File: src/rtl/lcd_bus_if.sv
// HD44780-style 8-bit LCD write bus as driven by the display controller.
// The master modport is the controller side, the slave modport the responder.
interface lcd_bus_if;
    logic [7:0] lcd_data;
    logic       lcd_rs;
    logic       lcd_rw;
    logic       lcd_en;

    modport master (output lcd_data, output lcd_rs, output lcd_rw, output lcd_en);
    modport slave  (input  lcd_data, input  lcd_rs, input  lcd_rw, input  lcd_en);
endinterface

File: src/rtl/lcd_bus_responder.sv
// HD44780-compatible write-bus responder with a 2x16 character buffer and busy timing.
// Optional LCD_BUSY_CHECK_EN: en activity while busy is flagged as an error instead of queued.
module lcd_bus_responder #(
    parameter int EN_MIN_HIGH = 12,
    parameter int BUSY_SHORT  = 2000,
    parameter int BUSY_LONG   = 82000
) (
    input  logic       clk,
    input  logic       reset,
    lcd_bus_if.slave   bus,
    input  logic [4:0] rd_addr,
    output logic [7:0] rd_char,
    output logic       busy,
    output logic [6:0] cursor_addr,
    output logic       display_on,
    output logic       cmd_strobe,
    output logic       data_strobe,
    output logic       protocol_err
);
    localparam int HW = $clog2(EN_MIN_HIGH + 1);
    localparam int BW = $clog2(BUSY_LONG + 1);
    localparam logic [7:0] BLANK = 8'h20;

    typedef enum logic [2:0] {
        S_INIT    = 3'd0,
        S_IDLE    = 3'd1,
        S_EN_HIGH = 3'd2,
        S_EXEC    = 3'd3,
        S_CLEAR   = 3'd4,
        S_BUSY    = 3'd5
    } state_t;

    state_t          state_r;
    logic            en_sync1_r, en_sync2_r, en_prev_r;
    logic            rs_d1_r, rs_d2_r, rw_d1_r, rw_d2_r;
    logic [7:0]      data_d1_r, data_d2_r;
    logic [HW-1:0]   hi_cnt_r;
    logic [BW-1:0]   busy_cnt_r;
    logic [4:0]      sweep_r;
    logic [6:0]      ac_r;
    logic            id_r, display_on_r, cgram_r, err_r, busy_r;
    logic            cmd_strobe_r, data_strobe_r;
    logic            op_rs_r;
    logic [7:0]      op_data_r;
    logic            pend_valid_r, pend_rs_r;
    logic [7:0]      pend_data_r;
`ifndef LCD_BUSY_CHECK_EN
    logic            bg_pulse_r;
`endif
    logic [7:0]      buf_r [0:31];
    logic [7:0]      rd_char_r;
    logic            rise_s, fall_s, short_s;
    logic            wr_en_s;
    logic [4:0]      wr_idx_s;
    logic [7:0]      wr_val_s;

    function automatic logic [6:0] ac_step(input logic [6:0] ac, input logic inc);
        logic [6:0] nxt;
        if (inc) begin
            if (ac == 7'h27)      nxt = 7'h40;
            else if (ac == 7'h67) nxt = 7'h00;
            else                  nxt = ac + 7'd1;
        end else begin
            if (ac == 7'h00)      nxt = 7'h67;
            else if (ac == 7'h40) nxt = 7'h27;
            else                  nxt = ac - 7'd1;
        end
        return nxt;
    endfunction

    function automatic logic ddram_valid(input logic [6:0] a);
        return (a <= 7'h27) || ((a >= 7'h40) && (a <= 7'h67));
    endfunction

    // Synchronize en; delay rs/rw/data by the same two stages so they stay aligned
    always_ff @(posedge clk) begin
        if (reset) begin
            en_sync1_r <= 1'b0;
            en_sync2_r <= 1'b0;
            en_prev_r  <= 1'b0;
            rs_d1_r    <= 1'b0;
            rs_d2_r    <= 1'b0;
            rw_d1_r    <= 1'b0;
            rw_d2_r    <= 1'b0;
            data_d1_r  <= 8'h00;
            data_d2_r  <= 8'h00;
        end else begin
            en_sync1_r <= bus.lcd_en;
            en_sync2_r <= en_sync1_r;
            en_prev_r  <= en_sync2_r;
            rs_d1_r    <= bus.lcd_rs;
            rs_d2_r    <= rs_d1_r;
            rw_d1_r    <= bus.lcd_rw;
            rw_d2_r    <= rw_d1_r;
            data_d1_r  <= bus.lcd_data;
            data_d2_r  <= data_d1_r;
        end
    end

    assign rise_s  = en_sync2_r & ~en_prev_r;
    assign fall_s  = ~en_sync2_r & en_prev_r;
    assign short_s = (hi_cnt_r < HW'(EN_MIN_HIGH));

    // Width of the current en high phase, saturating once it is long enough
    always_ff @(posedge clk) begin
        if (reset) begin
            hi_cnt_r <= '0;
        end else if (rise_s) begin
            hi_cnt_r <= HW'(1);
        end else if (en_sync2_r && short_s) begin
            hi_cnt_r <= hi_cnt_r + HW'(1);
        end else begin
            hi_cnt_r <= hi_cnt_r;
        end
    end

    // Main control FSM with registered status outputs
    always_ff @(posedge clk) begin
        if (reset) begin
            state_r       <= S_INIT;
            busy_r        <= 1'b1;
            sweep_r       <= 5'd0;
            busy_cnt_r    <= '0;
            ac_r          <= 7'h00;
            id_r          <= 1'b1;
            display_on_r  <= 1'b0;
            cgram_r       <= 1'b0;
            err_r         <= 1'b0;
            cmd_strobe_r  <= 1'b0;
            data_strobe_r <= 1'b0;
            op_rs_r       <= 1'b0;
            op_data_r     <= 8'h00;
            pend_valid_r  <= 1'b0;
            pend_rs_r     <= 1'b0;
            pend_data_r   <= 8'h00;
`ifndef LCD_BUSY_CHECK_EN
            bg_pulse_r    <= 1'b0;
`endif
        end else begin
            cmd_strobe_r  <= 1'b0;
            data_strobe_r <= 1'b0;
            case (state_r)
                S_INIT, S_CLEAR: begin
                    sweep_r <= sweep_r + 5'd1;
                    if (sweep_r == 5'd31) begin
                        if (state_r == S_INIT) begin
                            state_r <= S_IDLE;
                            busy_r  <= 1'b0;
                        end else begin
                            state_r    <= S_BUSY;
                            busy_cnt_r <= BW'(BUSY_LONG - 2);
                        end
                    end
                end
                S_IDLE: begin
                    if (pend_valid_r) begin
                        op_rs_r      <= pend_rs_r;
                        op_data_r    <= pend_data_r;
                        pend_valid_r <= 1'b0;
                        state_r      <= S_EXEC;
                        busy_r       <= 1'b1;
                    end else if (rise_s) begin
                        state_r <= S_EN_HIGH;
                    end
                end
                S_EN_HIGH: begin
                    if (fall_s) begin
                        if (short_s || rw_d2_r) begin
                            err_r   <= 1'b1;
                            state_r <= S_IDLE;
                        end else begin
                            op_rs_r   <= rs_d2_r;
                            op_data_r <= data_d2_r;
                            state_r   <= S_EXEC;
                            busy_r    <= 1'b1;
                        end
                    end
                end
                S_EXEC: begin
                    state_r    <= S_BUSY;
                    busy_cnt_r <= BW'(BUSY_SHORT - 2);
                    if (op_rs_r) begin
                        data_strobe_r <= 1'b1;
                        if (!cgram_r) ac_r <= ac_step(ac_r, id_r);
                    end else begin
                        cmd_strobe_r <= 1'b1;
                        if (op_data_r[7]) begin
                            cgram_r <= 1'b0;
                            if (ddram_valid(op_data_r[6:0])) ac_r <= op_data_r[6:0];
                            else                             err_r <= 1'b1;
                        end else if (op_data_r[6]) begin
                            cgram_r <= 1'b1;
                        end else if (op_data_r[5]) begin
                            if (!op_data_r[4]) err_r <= 1'b1;
                        end else if (op_data_r[4]) begin
                            if (!op_data_r[3]) ac_r <= ac_step(ac_r, op_data_r[2]);
                        end else if (op_data_r[3]) begin
                            display_on_r <= op_data_r[2];
                        end else if (op_data_r[2]) begin
                            id_r <= op_data_r[1];
                        end else if (op_data_r[1]) begin
                            ac_r       <= 7'h00;
                            busy_cnt_r <= BW'(BUSY_LONG - 2);
                        end else if (op_data_r[0]) begin
                            ac_r    <= 7'h00;
                            id_r    <= 1'b1;
                            sweep_r <= 5'd0;
                            state_r <= S_CLEAR;
                        end
                    end
                end
                S_BUSY: begin
                    if (busy_cnt_r == '0) begin
                        state_r <= S_IDLE;
                        busy_r  <= 1'b0;
                    end else begin
                        busy_cnt_r <= busy_cnt_r - BW'(1);
                    end
                end
                default: begin
                    state_r <= S_INIT;
                    busy_r  <= 1'b1;
                    sweep_r <= 5'd0;
                end
            endcase
`ifdef LCD_BUSY_CHECK_EN
            if (rise_s && busy_r) err_r <= 1'b1;
`else
            // A pulse that starts while busy is parked; a newer one replaces it
            if (rise_s && busy_r) bg_pulse_r <= 1'b1;
            else if (fall_s)      bg_pulse_r <= 1'b0;
            if (fall_s && bg_pulse_r) begin
                if (short_s || rw_d2_r) begin
                    err_r <= 1'b1;
                end else begin
                    pend_valid_r <= 1'b1;
                    pend_rs_r    <= rs_d2_r;
                    pend_data_r  <= data_d2_r;
                end
            end
`endif
        end
    end

    // Buffer write source: blanking sweep or an on-screen data write
    always_comb begin
        wr_en_s  = 1'b0;
        wr_idx_s = 5'd0;
        wr_val_s = BLANK;
        if (reset) begin
            wr_en_s = 1'b0;
        end else if ((state_r == S_INIT) || (state_r == S_CLEAR)) begin
            wr_en_s  = 1'b1;
            wr_idx_s = sweep_r;
        end else if ((state_r == S_EXEC) && op_rs_r && !cgram_r && (ac_r[5:4] == 2'b00)) begin
            wr_en_s  = 1'b1;
            wr_idx_s = {ac_r[6], ac_r[3:0]};
            wr_val_s = op_data_r;
        end else begin
            wr_en_s = 1'b0;
        end
    end

    // Character buffer storage
    always_ff @(posedge clk) begin
        if (wr_en_s) buf_r[wr_idx_s] <= wr_val_s;
    end

    // Registered read port; a same-cycle write is seen on the following read
    always_ff @(posedge clk) begin
        if (reset) rd_char_r <= 8'h00;
        else       rd_char_r <= buf_r[rd_addr];
    end

    assign rd_char      = rd_char_r;
    assign busy         = busy_r;
    assign cursor_addr  = ac_r;
    assign display_on   = display_on_r;
    assign cmd_strobe   = cmd_strobe_r;
    assign data_strobe  = data_strobe_r;
    assign protocol_err = err_r;
endmodule

File: src/flat_wrapper.sv
// flat-port wrapper written by rule: the top's interface ports become plain ports
module lcd_bus_responder_flat 
#(
    parameter int EN_MIN_HIGH = 12,
    parameter int BUSY_SHORT  = 2000,
    parameter int BUSY_LONG   = 82000
)
  (clk, reset, rd_addr, rd_char, busy, cursor_addr, display_on, cmd_strobe, data_strobe, protocol_err, bus_lcd_data, bus_lcd_rs, bus_lcd_rw, bus_lcd_en);
  lcd_bus_if bus_i ();
  input  logic clk;
  input  logic reset;
  input  logic [4:0] rd_addr;
  output logic [7:0] rd_char;
  output logic busy;
  output logic [6:0] cursor_addr;
  output logic display_on;
  output logic cmd_strobe;
  output logic data_strobe;
  output logic protocol_err;
  input wire logic [$bits(bus_i.lcd_data)-1:0] bus_lcd_data;
  input wire logic [$bits(bus_i.lcd_rs)-1:0] bus_lcd_rs;
  input wire logic [$bits(bus_i.lcd_rw)-1:0] bus_lcd_rw;
  input wire logic [$bits(bus_i.lcd_en)-1:0] bus_lcd_en;
  assign bus_i.lcd_data = bus_lcd_data;
  assign bus_i.lcd_rs = bus_lcd_rs;
  assign bus_i.lcd_rw = bus_lcd_rw;
  assign bus_i.lcd_en = bus_lcd_en;
  lcd_bus_responder #(.EN_MIN_HIGH(EN_MIN_HIGH), .BUSY_SHORT(BUSY_SHORT), .BUSY_LONG(BUSY_LONG)) u_core (.clk(clk), .reset(reset), .bus(bus_i), .rd_addr(rd_addr), .rd_char(rd_char), .busy(busy), .cursor_addr(cursor_addr), .display_on(display_on), .cmd_strobe(cmd_strobe), .data_strobe(data_strobe), .protocol_err(protocol_err));
endmodule
File: config.mk
export PLATFORM = ihp-sg13g2
export DESIGN_NAME = lcd_bus_responder_flat
export DESIGN_NICKNAME = d
export VERILOG_FILES = /design/src/rtl/lcd_bus_if.sv /design/src/rtl/lcd_bus_responder.sv /design/src/flat_wrapper.sv
export SDC_FILE = /design/constraint.sdc
export NUM_CORES = 1
export LEC_CHECK = 0
export BUFFER_PORTS_ARGS = -buffer_cell sg13g2_buf_2
export CORE_ASPECT_RATIO = 0.7
export CORE_UTILIZATION = 30
export DETAILED_ROUTE_END_ITERATION = 12
export SLEW_MARGIN = 0
export SYNTH_ARGS = -nofsm -noshare
export SYNTH_HDL_FRONTEND = slang
export SYNTH_SLANG_ARGS = --single-unit
File: constraint.sdc
create_clock -name clk -period 2.2 [get_ports clk]
set_input_delay 0.55 -clock clk [delete_from_list [all_inputs] [get_ports clk]]
set_output_delay 0.55 -clock clk [all_outputs]
set_load 0.05 [all_outputs]
==> reports/metrics.csv, run 1 <==
metric,value,unit
CTS Buf Count,53,
vias in the first global route,12100,
Hold/Removal Path Class,flip-flop to flip-flop,
PortBufs,37,
routed wire length,58900,um
Final Skew,0.0166,ns
TNS Setup,0,ns
Routed WL per cell,31.7,um
Gate Count Post-Synth,1416,
Hold WS,0.257,ns
design area,36500,um^2
Pwr Total,15.1,mW
Multi-input gate area,12600,um^2
routed vias/inst,6.07,
pwr/cell area,414,nW/um^2
maximum VDD drop,15.5,mV
mux contribution to synthesized area,0.241,
Worst EP required,2.35,ns
final hold viol count,0,
Synth Warn #,1,
CTS Root Cell,buf_16,
prevailing post-synth register cell,dfrbpq_1,
Final #Nets,1872,
"CTS clk-pin slew, worst paths",0.03,ns
Worst path slowest cell,nand3_1,
Reg area,17100,um^2
Crit. End Element,flip-flop,
Simple-Gate Fraction of Synth Area,0.103,
"Cell Area, Placed",33900,um^2
most frequent cells in the layout,"dfrbpq_1 (350), tiehi (350), mux2_1 (271)",
FP Rows,70,
Routed Antenna Nets,0,
grt ovf,0,
period utilisation layout,0.932,
Netlist cell types,35,
Total Routing Usage GR,0.0593,
Post-Layout Cell Count,1857,
DRT iter0 DRCs,510,
chip width,420,um
Initial Util,0.306,
crit-path max FO,8,
share of cells above drive strength 1,0.0786,
chip height,305,um
min Tclk post-route,2.05,ns
first-pass GRT wire length,89200,um
worst-path cell chain,inv_1 > nor3_2 > buf_1 > a221oi_1 > and2_1 > nand3_1 > mux2_1,
Final Wtd Congestion,0.448,
Num Clock Sinks,350,
final max-slew violation count,0,
Critical Path AT,2.20,ns
Syn Area/Cell,22.0,um^2
# setup viols final,0,
Compound-Gate Fraction of Synth Area,0.0561,
maxcap violations,0,
RSZ-0062 raised after global routing,false,
Worst-Skew Late Latency,0.29,ns
slew margin rel.,0.696,
Initial DRT Pass Iterations,4,
CP max stage delay,0.53,ns
Fillers,6226,
core area,102000,um^2
CP Class,flip-flop to flip-flop,
Max clock buf depth,3,
main combinational cell family by area after synthesis,multiplexers,
Placed Cells,1799,
XOR/XNOR share of the synthesized area,0.00280,
"Seq/Total Area, Yosys",0.550,
hpwl dp,43900,um
H-Tree Depth,3,
diode count,0,
TritonCTS clock tree,built,
Fmax achieved,0.488,GHz
Leakage,4290,nW
initial antenna violation count,0,
actual transition at the worst max-transition pin,0.762,ns
Via Count,11300,
"flops & latches, synth",350,
largest net degree at the start of global routing,9,
outcome,finished clean,
Die Area,128000,um^2
Post-Syn Area,31200,um^2
DR DRC count,0,
well tap count,0,
CP Launch Type,flip-flop,
Layout area overhead,17.3,%
max-fanout violation count,0,
I/O pins,38,
-- cell usage after synthesis (all sizes together) (3+ instances only) --
| cell type | instances | share of area |
|---|---|---|
| inv | 32 | 0.0056 |
| nor3 | 52 | 0.017 |
| or2 | 13 | 0.0038 |
| xnor2 | 6 | 0.0028 |
| a22oi | 28 | 0.0098 |
| nor2 | 79 | 0.019 |
| nand4 | 5 | 0.0017 |
| nand2b | 23 | 0.0067 |
| dfrbpq | 350 | 0.55 |
| nand2 | 79 | 0.019 |
| and2 | 19 | 0.0055 |
| mux2 | 271 | 0.16 |
| a221oi | 12 | 0.0056 |
| nor4 | 13 | 0.0059 |
| a21oi | 67 | 0.020 |
| nand3b | 3 | 0.0012 |
| or3 | 5 | 0.0020 |
| a21o | 4 | 0.0016 |
| o21ai | 66 | 0.019 |
| buf | 150 | 0.041 |
| nor2b | 39 | 0.011 |
| or4 | 3 | 0.0014 |
| and3 | 6 | 0.0024 |
| nand3 | 21 | 0.0061 |
| mux4 | 68 | 0.083 |
-- worst max-delay path: cells and delay by family, from the launching register on --
| family | cells | cell delay (ns) |
|---|---|---|
| simple gates | 3 | 0.84 |
| compound gates | 1 | 0.30 |
| flops | 1 | 0.24 |
| mux | 1 | 0.25 |
| buf+inv | 2 | 0.29 |
-- per-layer routing --
metal / up-vias / part of all wire / track usage / routed length, um
Metal5: - / 0.00025 / 0 / 15
Metal4: 4 / 0.018 / 0.000261 / 1050
Metal3: 198 / 0.49 / 0.109 / 29100
Metal2: 5186 / 0.49 / 0.129 / 28700
Metal1: 5890 / - / - / -
-- power by group --
group	switching [mW]	internal, mW
Clock	1.92	3.77
Combinational	0.354	0.304
Sequential	0.0421	8.73
Total	2.31	12.8
-- area by class of cell --
class,count,share of cell area
Tie cell,350,0.0695
Timing Repair Buffer,184,0.0417
Multi-Input combinational cell,883,0.344
Clock inverter,1,0.000199
Inverter,32,0.00477
Sequential cell,350,0.469
Clock buffer,57,0.0708
-- state kept, by name, summed over array words and instances (netlist names), 3 cells and up --
signal              cells
u_core.buf_r          256
u_core.busy_cnt_r      17
u_core.cursor_addr      7
u_core.data_d1_r        8
u_core.data_d2_r        8
u_core.hi_cnt_r         4
u_core.op_data_r        8
u_core.pend_data_r      8
u_core.rd_char          8
u_core.state_r          3
u_core.sweep_r          5
-- timing repair --
| action | 4_1_cts | 5_1_grt |
|---|---|---|
| setup buffers | 0 | 0 |
| endpoints found under the hold margin | 0 | 0 |
| setup endpoints to repair | 0 | 6 |
| resized for setup | 0 | 1 |
| hold buffers | 0 | 0 |
-- worst paths after layout --
path,from,end,slack (ns),depth (start not counted)
worst max-delay path,u_core.op_rs_r$_SDFFE_PP0P_,u_core.buf_r[14][7]$_DFFE_PP_,0.15,7
worst max register to register,u_core.op_rs_r$_SDFFE_PP0P_,u_core.buf_r[14][7]$_DFFE_PP_,0.15,7
worst min register to register,u_core.rw_d1_r$_SDFF_PP0_,u_core.rw_d2_r$_SDFF_PP0_,0.26,1
worst min-delay path,u_core.rw_d1_r$_SDFF_PP0_,u_core.rw_d2_r$_SDFF_PP0_,0.26,1
-- through the flow --
step                      worst slack [ns]  utilization
after detailed placement             0.204        0.334
after global placement               0.191        0.334
final                                0.149        0.359
after global routing                0.0168        0.359
after floorplan                      0.434            -
after CTS                            0.182        0.359
-- cells by family (layout without fill, tap and decap cells) --
group	after synthesis	after routing
muxes	339	339
and+or+nand+nor	361	361
AOI/OAI and AO/OA	177	177
xor gates and xnor gates	6	6
DFF	350	350
other	1	350
buffers and inverters	182	274
(Power assumes the default switching activity.)
==> run 2: changes to the inputs <==
--- a/config.mk
+++ b/config.mk
@@ -5,6 +5,7 @@
 export SDC_FILE = /design/constraint.sdc
 export NUM_CORES = 1
 export LEC_CHECK = 0
+export ABC_AREA = 1
 export BUFFER_PORTS_ARGS = -buffer_cell sg13g2_buf_2
 export CORE_ASPECT_RATIO = 0.7
 export CORE_UTILIZATION = 30
==> run 2 against run 1 <==
Effect of this change: power grew 8.3%; core utilization grew 0.79 points; setup slack gained 0.076 ns; routed wire length grew 12%; area after synthesis shrank 0.17%; clock-buffer cell count is the same; global-route usage grew 0.73 points; first-iteration DRC count grew 26%; maximum frequency grew 3.9%; sequential share of layout area shrank 1.0 points; cell area grew 2.2%; flip-flop and latch count is the same; critical endpoint is now u_core.buf_r[20][0]$_DFFE_PP_; highest routed layer unchanged.
==> reports/metrics.csv, run 2 <==
metric,value,unit,change
CP Launch Type,flip-flop,,
DRT iter0 DRCs,642,,+26%
"Seq/Total Area, Yosys",0.551,,+0.000927
Post-Syn Area,31100,um^2,-0.17%
"CTS clk-pin slew, worst paths",0.03,ns,about the same
"count leader, synth",o21ai_1,,
Multi-input gate area,11900,um^2,-5.2%
Comb power frac,0.096,,+0.052
Routed Antenna Nets,0,,unchanged
pwr/cell area,439,nW/um^2,+6.0%
vias in the first global route,14800,,+22%
largest net degree at the start of global routing,9,,unchanged
chip height,304,um,about the same
Post-CTS Hold Buffers,0,,unchanged
Layout area overhead,20.0,%,
RSZ-0062 raised after global routing,false,,
Gate Count Post-Synth,1973,,+39%
well tap count,0,,unchanged
Worst R2R Start,u_core.state_r[0]$_SDFFE_PP0P_,,
initial antenna violation count,0,,unchanged
commonest cells in the netlist,"o21ai_1 (393), nand2_1 (370), dfrbpq_1 (350)",,
Metal4 wire len,2020,um,+92%
design area,37300,um^2,+2.2%
Crit. End Element,flip-flop,,
DR DRC count,0,,unchanged
Hold Path Stages,1,,unchanged
# setup viols final,0,,unchanged
Synth Warn #,1,,unchanged
Via Count,14600,,+29%
Critical Path AT,2.12,ns,-0.08 ns
PortBufs,37,,unchanged
Clk pwr share,0.350,,-0.026
Post-Layout Cell Count,2517,,+36%
Hold/Removal Path Class,flip-flop to flip-flop,,
first-pass GRT wire length,101000,um,+14%
Switching Fraction,0.193,,+0.0398
I/O pins,38,,unchanged
top cell type by total area after synthesis,dfrbpq_1,,
H-Tree Depth,3,,unchanged
FP Rows,70,,unchanged
final hold viol count,0,,unchanged
CTS Buf Count,53,,unchanged
reg2reg end,u_core.buf_r[20][0]$_DFFE_PP_,,
"flops & latches, synth",350,,unchanged
"Cell Area, Placed",34600,um^2,+2.0%
Final Skew,0.0131,ns,-0.00349 ns
TNS Setup,0,ns,unchanged
Hold WS,0.256,ns,-0.000755 ns
max-fanout violation count,0,,unchanged
diode count,0,,unchanged
Routed WL per cell,26.3,um,-17%
Netlist cell types,32,,-8.6%
Final #Nets,2532,,+35%
Int Pwr,13.2,mW,+3.2%
max reg flops,256,,unchanged
actual transition at the worst max-transition pin,0.411,ns,-0.351 ns
crit path from,u_core.state_r[0]$_SDFFE_PP0P_,,
Worst-Skew Late Latency,0.29,ns,about the same
Total Routing Usage GR,0.0666,,+0.00726
Biggest register,u_core.buf_r,,
WL Metal3,32700,um,+12%
Pwr Total,16.4,mW,+8.3%
Die Area,128000,um^2,-0.15%
crit-path max FO,7,,-1
Max clock buf depth,3,,unchanged
Metal2 Routed Length,31300,um,+9.3%
Syn Area/Cell,15.8,um^2,-28%
Initial DRT Pass Iterations,7,,+3
outcome,finished clean,,
slew margin rel.,0.836,,+0.140
FF-to-FF path depth,10,,+3
r2r setup slk,0.22,ns,+0.08 ns
most frequent cells in the layout,"o21ai_1 (393), nand2_1 (370), dfrbpq_1 (350), tiehi (350), a21oi_1 (212)",,
Largest regs,"u_core.buf_r (256), u_core.busy_cnt_r (17)",,
Fillers,6475,,+4.0%
CP Class,flip-flop to flip-flop,,
routed vias/inst,5.79,,-4.7%
TritonCTS clock tree,built,,
Synth area leaders,"dfrbpq_1 (55%), o21ai_1 (11%), nand2_1 (8.6%)",,
Initial Util,0.306,,-0.000517
Num Clock Sinks,350,,unchanged
Sw Pwr,3.16,mW,+36%
share of cells above drive strength 1,0.0814,,+0.00282
Placed Cells,2453,,+36%
period utilisation layout,0.898,,-0.0346
final max-slew violation count,0,,unchanged
grt ovf,0,,unchanged
chip width,420,um,about the same
Worst EP required,2.35,ns,about the same
maximum VDD drop,13.8,mV,-11%
Reg area,17100,um^2,unchanged
Fmax achieved,0.506,GHz,+3.9%
routed wire length,66100,um,+12%
Worst setup endpoint,u_core.buf_r[20][0]$_DFFE_PP_,,
"most common cell after layout, fill and taps aside",o21ai_1,,
Sequential Power Share,0.554,,-0.026
maxcap violations,0,,unchanged
Final Wtd Congestion,0.454,,+1.3%
post-synth top area share,0.551,,+0.000927
core area,102000,um^2,unchanged
min Tclk post-route,1.98,ns,-0.0761 ns
prevailing post-synth register cell,dfrbpq_1,,
CTS Root Cell,buf_16,,
hpwl dp,50600,um,+15%
Leakage,4200,nW,-2.1%
-- run 2: metrics by stage --
step | setup WS, ns | util
finish | 0.225 | 0.367
global route | 0.0144 | 0.367
CTS | 0.147 | 0.366
detailed placement | 0.112 | 0.340
global placement | 0.186 | 0.340
floorplan | 0.532 | -
-- run 2: per-layer routing --
layer / share of wire / track usage
Metal3: 0.49 / 0.122
Metal2: 0.47 / 0.145
Metal5: 0.0012 / 0
Metal4: 0.031 / 0.000687
-- run 2: what timing repair did --
action,4_1_cts,5_1_grt
gates resized for setup,0,1
setup buffers,0,6
setup endpoints to repair,0,43
-- run 2: layout make-up --
type,count,area share
flip-flops and latches,350,0.459
multi-input cells,1341,0.319
clock buffers,57,0.0693
repair buffers,285,0.0647
inverters,133,0.0197
clock inverters,1,0.000194
tie cells,350,0.0680
-- run 2: worst max-delay path, cell delays in order (launching register included) --
cell	delay, ns
dfrbpq_1	0.21
inv_2	0.06
nor3_2	0.11
nand3b_1	0.18
nor2b_2	0.16
inv_1	0.10
nor2_1	0.21
nand2_1	0.28
buf_1	0.20
buf_1	0.19
o21ai_1	0.13
-- run 2: worst min path at each step --
stage | start | to | slack [ns]
floorplan | u_core.data_d1_r[0]$_SDFF_PP0_ | u_core.data_d2_r[0]$_SDFF_PP0_ | 0.25
global placement | u_core.data_d1_r[6]$_SDFF_PP0_ | u_core.data_d2_r[6]$_SDFF_PP0_ | 0.25
detailed placement | u_core.data_d1_r[6]$_SDFF_PP0_ | u_core.data_d2_r[6]$_SDFF_PP0_ | 0.25
CTS | u_core.data_d1_r[0]$_SDFF_PP0_ | u_core.data_d2_r[0]$_SDFF_PP0_ | 0.26
global route | u_core.rw_d1_r$_SDFF_PP0_ | u_core.rw_d2_r$_SDFF_PP0_ | 0.26
finish | u_core.data_d1_r[6]$_SDFF_PP0_ | u_core.data_d2_r[6]$_SDFF_PP0_ | 0.26
-- run 2: kinds of logic (layout without fill, tap and decap cells) --
kind of cell	Yosys count	in the layout	synth area share
AOI/OAI and AO/OA	681	681	0.207
and+or+nand+nor	648	648	0.170
DFF	350	350	0.551
buffers and inverters	281	476	0.0656
xor gates and xnor gates	12	12	0.00560
other	1	350	0.000233
-- run 2: power by group through the flow --
stage	combinational (mW)	clock, mW	sequential (mW)
floorplan	1.14	0	9.11
global placement	1.51	0	9.13
detailed placement	1.55	0	9.14
CTS	1.56	5.80	9.07
global route	1.78	6.03	9.09
finish	1.58	5.73	9.07
==> run 3: changes to the inputs <==
--- a/config.mk
+++ b/config.mk
@@ -5,11 +5,11 @@
 export SDC_FILE = /design/constraint.sdc
 export NUM_CORES = 1
 export LEC_CHECK = 0
-export ABC_AREA = 1
 export BUFFER_PORTS_ARGS = -buffer_cell sg13g2_buf_2
 export CORE_ASPECT_RATIO = 0.7
 export CORE_UTILIZATION = 30
 export DETAILED_ROUTE_END_ITERATION = 12
+export PLACE_DENSITY = 0.45
 export SLEW_MARGIN = 0
 export SYNTH_ARGS = -nofsm -noshare
 export SYNTH_HDL_FRONTEND = slang
==> run 3 against run 2 <==
Effect of this change: register-to-register slack got worse by 0.04 ns; critical endpoint is now u_core.buf_r[14][2]$_DFFE_PP_; combinational power decreased by 58%; core utilization decreased by 0.59 points; cell area decreased by 1.6%.
==> reports/metrics.csv, run 3 (same netlist as run 1, synthesis figures left out) <==
metric,value,unit,change
outcome,finished clean,,
CP Class,flip-flop to flip-flop,,
Int Pwr,12.8,mW,-3.1%
H-Tree Depth,3,,unchanged
Final Skew,0.00838,ns,-0.00471 ns
Worst R2R Start,u_core.state_r[0]$_SDFFE_PP0P_,,
maximum VDD drop,5.52,mV,-60%
crit path from,u_core.state_r[0]$_SDFFE_PP0P_,,
routed vias/inst,5.92,,+2.3%
actual transition at the worst max-transition pin,0.734,ns,+0.322 ns
CP max stage delay,0.55,ns,+0.27 ns
grt ovf,0,,unchanged
Clk pwr share,0.378,,+0.028
Initial DRT Pass Iterations,4,,-3
routed wire length,62800,um,-5.0%
Worst Path Buf+Inv,0,,-4
CP top delay family,simple AND/OR/NAND/NOR gates,,
Worst path slowest cell,nand3_1,,
final max-slew violation count,0,,unchanged
Post-CTS Hold Buffers,0,,unchanged
Num Clock Sinks,350,,unchanged
period utilisation layout,0.917,,+0.0194
well tap count,0,,unchanged
Hold/Removal Path Class,flip-flop to flip-flop,,
Initial Util,0.306,,+0.000517
Biggest register,u_core.buf_r,,
chip width,420,um,about the same
first-pass GRT wire length,92900,um,-8.3%
DRT iter0 DRCs,438,,-32%
diode count,0,,unchanged
Worst EP required,2.36,ns,about the same
Switching Fraction,0.156,,-0.0367
I/O pins,38,,unchanged
Max clock buf depth,3,,unchanged
Pwr Total,15.2,mW,-7.3%
CP Launch Type,flip-flop,,
Multi-input gate area,12600,um^2,+5.7%
Fmax achieved,0.496,GHz,-2.1%
hpwl dp,47500,um,-6.0%
postcts setup bufs,0,,unchanged
Sequential Power Share,0.578,,+0.024
Sw Pwr,2.37,mW,-25%
Die Area,128000,um^2,+0.15%
Reg area,17100,um^2,unchanged
Final Wtd Congestion,0.443,,-2.3%
initial antenna violation count,0,,unchanged
Largest regs,"u_core.buf_r (256), u_core.busy_cnt_r (17)",,
DR DRC count,0,,unchanged
most frequent cells in the layout,"dfrbpq_1 (350), tiehi (350), mux2_1 (271)",,
slew margin rel.,0.707,,-0.129
design area,36700,um^2,-1.6%
Via Count,11000,,-24%
max reg flops,256,,unchanged
max-fanout violation count,0,,unchanged
TNS Setup,0,ns,unchanged
final hold viol count,0,,unchanged
"Cell Area, Placed",34100,um^2,-1.5%
chip height,305,um,about the same
# setup viols final,0,,unchanged
share of cells above drive strength 1,0.0859,,+0.00444
largest net degree at the start of global routing,9,,unchanged
Critical Path AT,2.18,ns,+0.06 ns
PortBufs,37,,unchanged
pwr/cell area,413,nW/um^2,-5.8%
CTS Buf Count,53,,unchanged
Worst-Skew Late Latency,0.29,ns,about the same
core area,102000,um^2,unchanged
launch point of the worst hold path,u_core.data_d1_r[7]$_SDFF_PP0_,,
crit-path max FO,8,,+1
Comb power frac,0.044,,-0.052
TritonCTS clock tree,built,,
min Tclk post-route,2.02,ns,+0.0426 ns
vias in the first global route,12100,,-18%
RSZ-0062 raised after global routing,false,,
Fillers,6296,,-2.8%
Final #Nets,1878,,-26%
Routed Antenna Nets,0,,unchanged
"CTS clk-pin slew, worst paths",0.03,ns,about the same
Hold WS,0.252,ns,-0.00423 ns
Leakage,4270,nW,+1.6%
CTS Root Cell,buf_16,,
maxcap violations,0,,unchanged
Layout area overhead,17.9,%,
Crit. End Element,flip-flop,,
Routed WL per cell,33.7,um,+28%
worst-path cell chain,nand3b_1 > or3_1 > a221oi_1 > and2_1 > nand3_1 > mux2_1,,
FP Rows,70,,unchanged
Total Routing Usage GR,0.0638,,-0.00271
run 3: cell count changes in the layout (fill, tap and decap cells not counted), sizes merged, moves of 11 or more:
cell and change:
a21o -34, nand2 -326, nor3 +24, nor2 +14, or2 +12, buf -95
mux4 +68, nand3 -42, nor4 +11, mux2 +271, inv -101, a21oi -153
o21ai -327
run 3: power groups by stage:
stage / Combinational [mW] / Sequential [mW] / Clock, mW
floorplan: 0.509 / 8.83 / 0
detailed placement: 0.660 / 8.84 / 0
finish: 0.667 / 8.77 / 5.74
CTS: 0.663 / 8.77 / 5.84
global placement: 0.659 / 8.84 / 0
global route: 0.725 / 8.78 / 6.09
run 3: per-stage QoR:
stage | instances | util | setup WS [ns]
3_5_place_dp | 1805 | 0.335 | 0.120
5_1_grt | 1863 | 0.361 | 0.0166
6_report | 1863 | 0.361 | 0.182
2_1_floorplan | 1765 | - | 0.434
3_3_place_gp | 1805 | 0.335 | 0.203
4_1_cts | 1863 | 0.361 | 0.115
run 3: final timing paths:
| check | end | slack, ns | cells after the start |
|---|---|---|---|
| worst max-delay path | u_core.buf_r[14][2]$_DFFE_PP_ | 0.18 | 6 |
| worst min-delay path | u_core.data_d2_r[7]$_SDFF_PP0_ | 0.25 | 1 |
| worst max register to register | u_core.buf_r[14][2]$_DFFE_PP_ | 0.18 | 6 |
| worst min register to register | u_core.data_d2_r[7]$_SDFF_PP0_ | 0.25 | 1 |
run 3: cell type report:
type	count	area share
Clock buffer	57	0.0704
Multi-Input combinational cell	883	0.342
Timing Repair Buffer	190	0.0463
Inverter	32	0.00474
Clock inverter	1	0.000198
Tie cell	350	0.0692
Sequential cell	350	0.467
run 3: routing by layer:
metal	track usage	vias up	routed length, um
Metal1	-	5918	-
Metal5	0	-	19
Metal2	0.128	5016	28500
Metal3	0.126	96	33800
Metal4	0	2	420
run 3: repair_timing:
item,CTS,global route
resized for setup,0,8
setup endpoints to repair,0,40
endpoints found under the hold margin,0,0
run 3: worst register-to-register path, delay by kind of cell (launching register included):
family	cells	stage delay [ns]
compound gates	1	0.22
mux	1	0.25
flops	1	0.23
simple gates	4	1.20
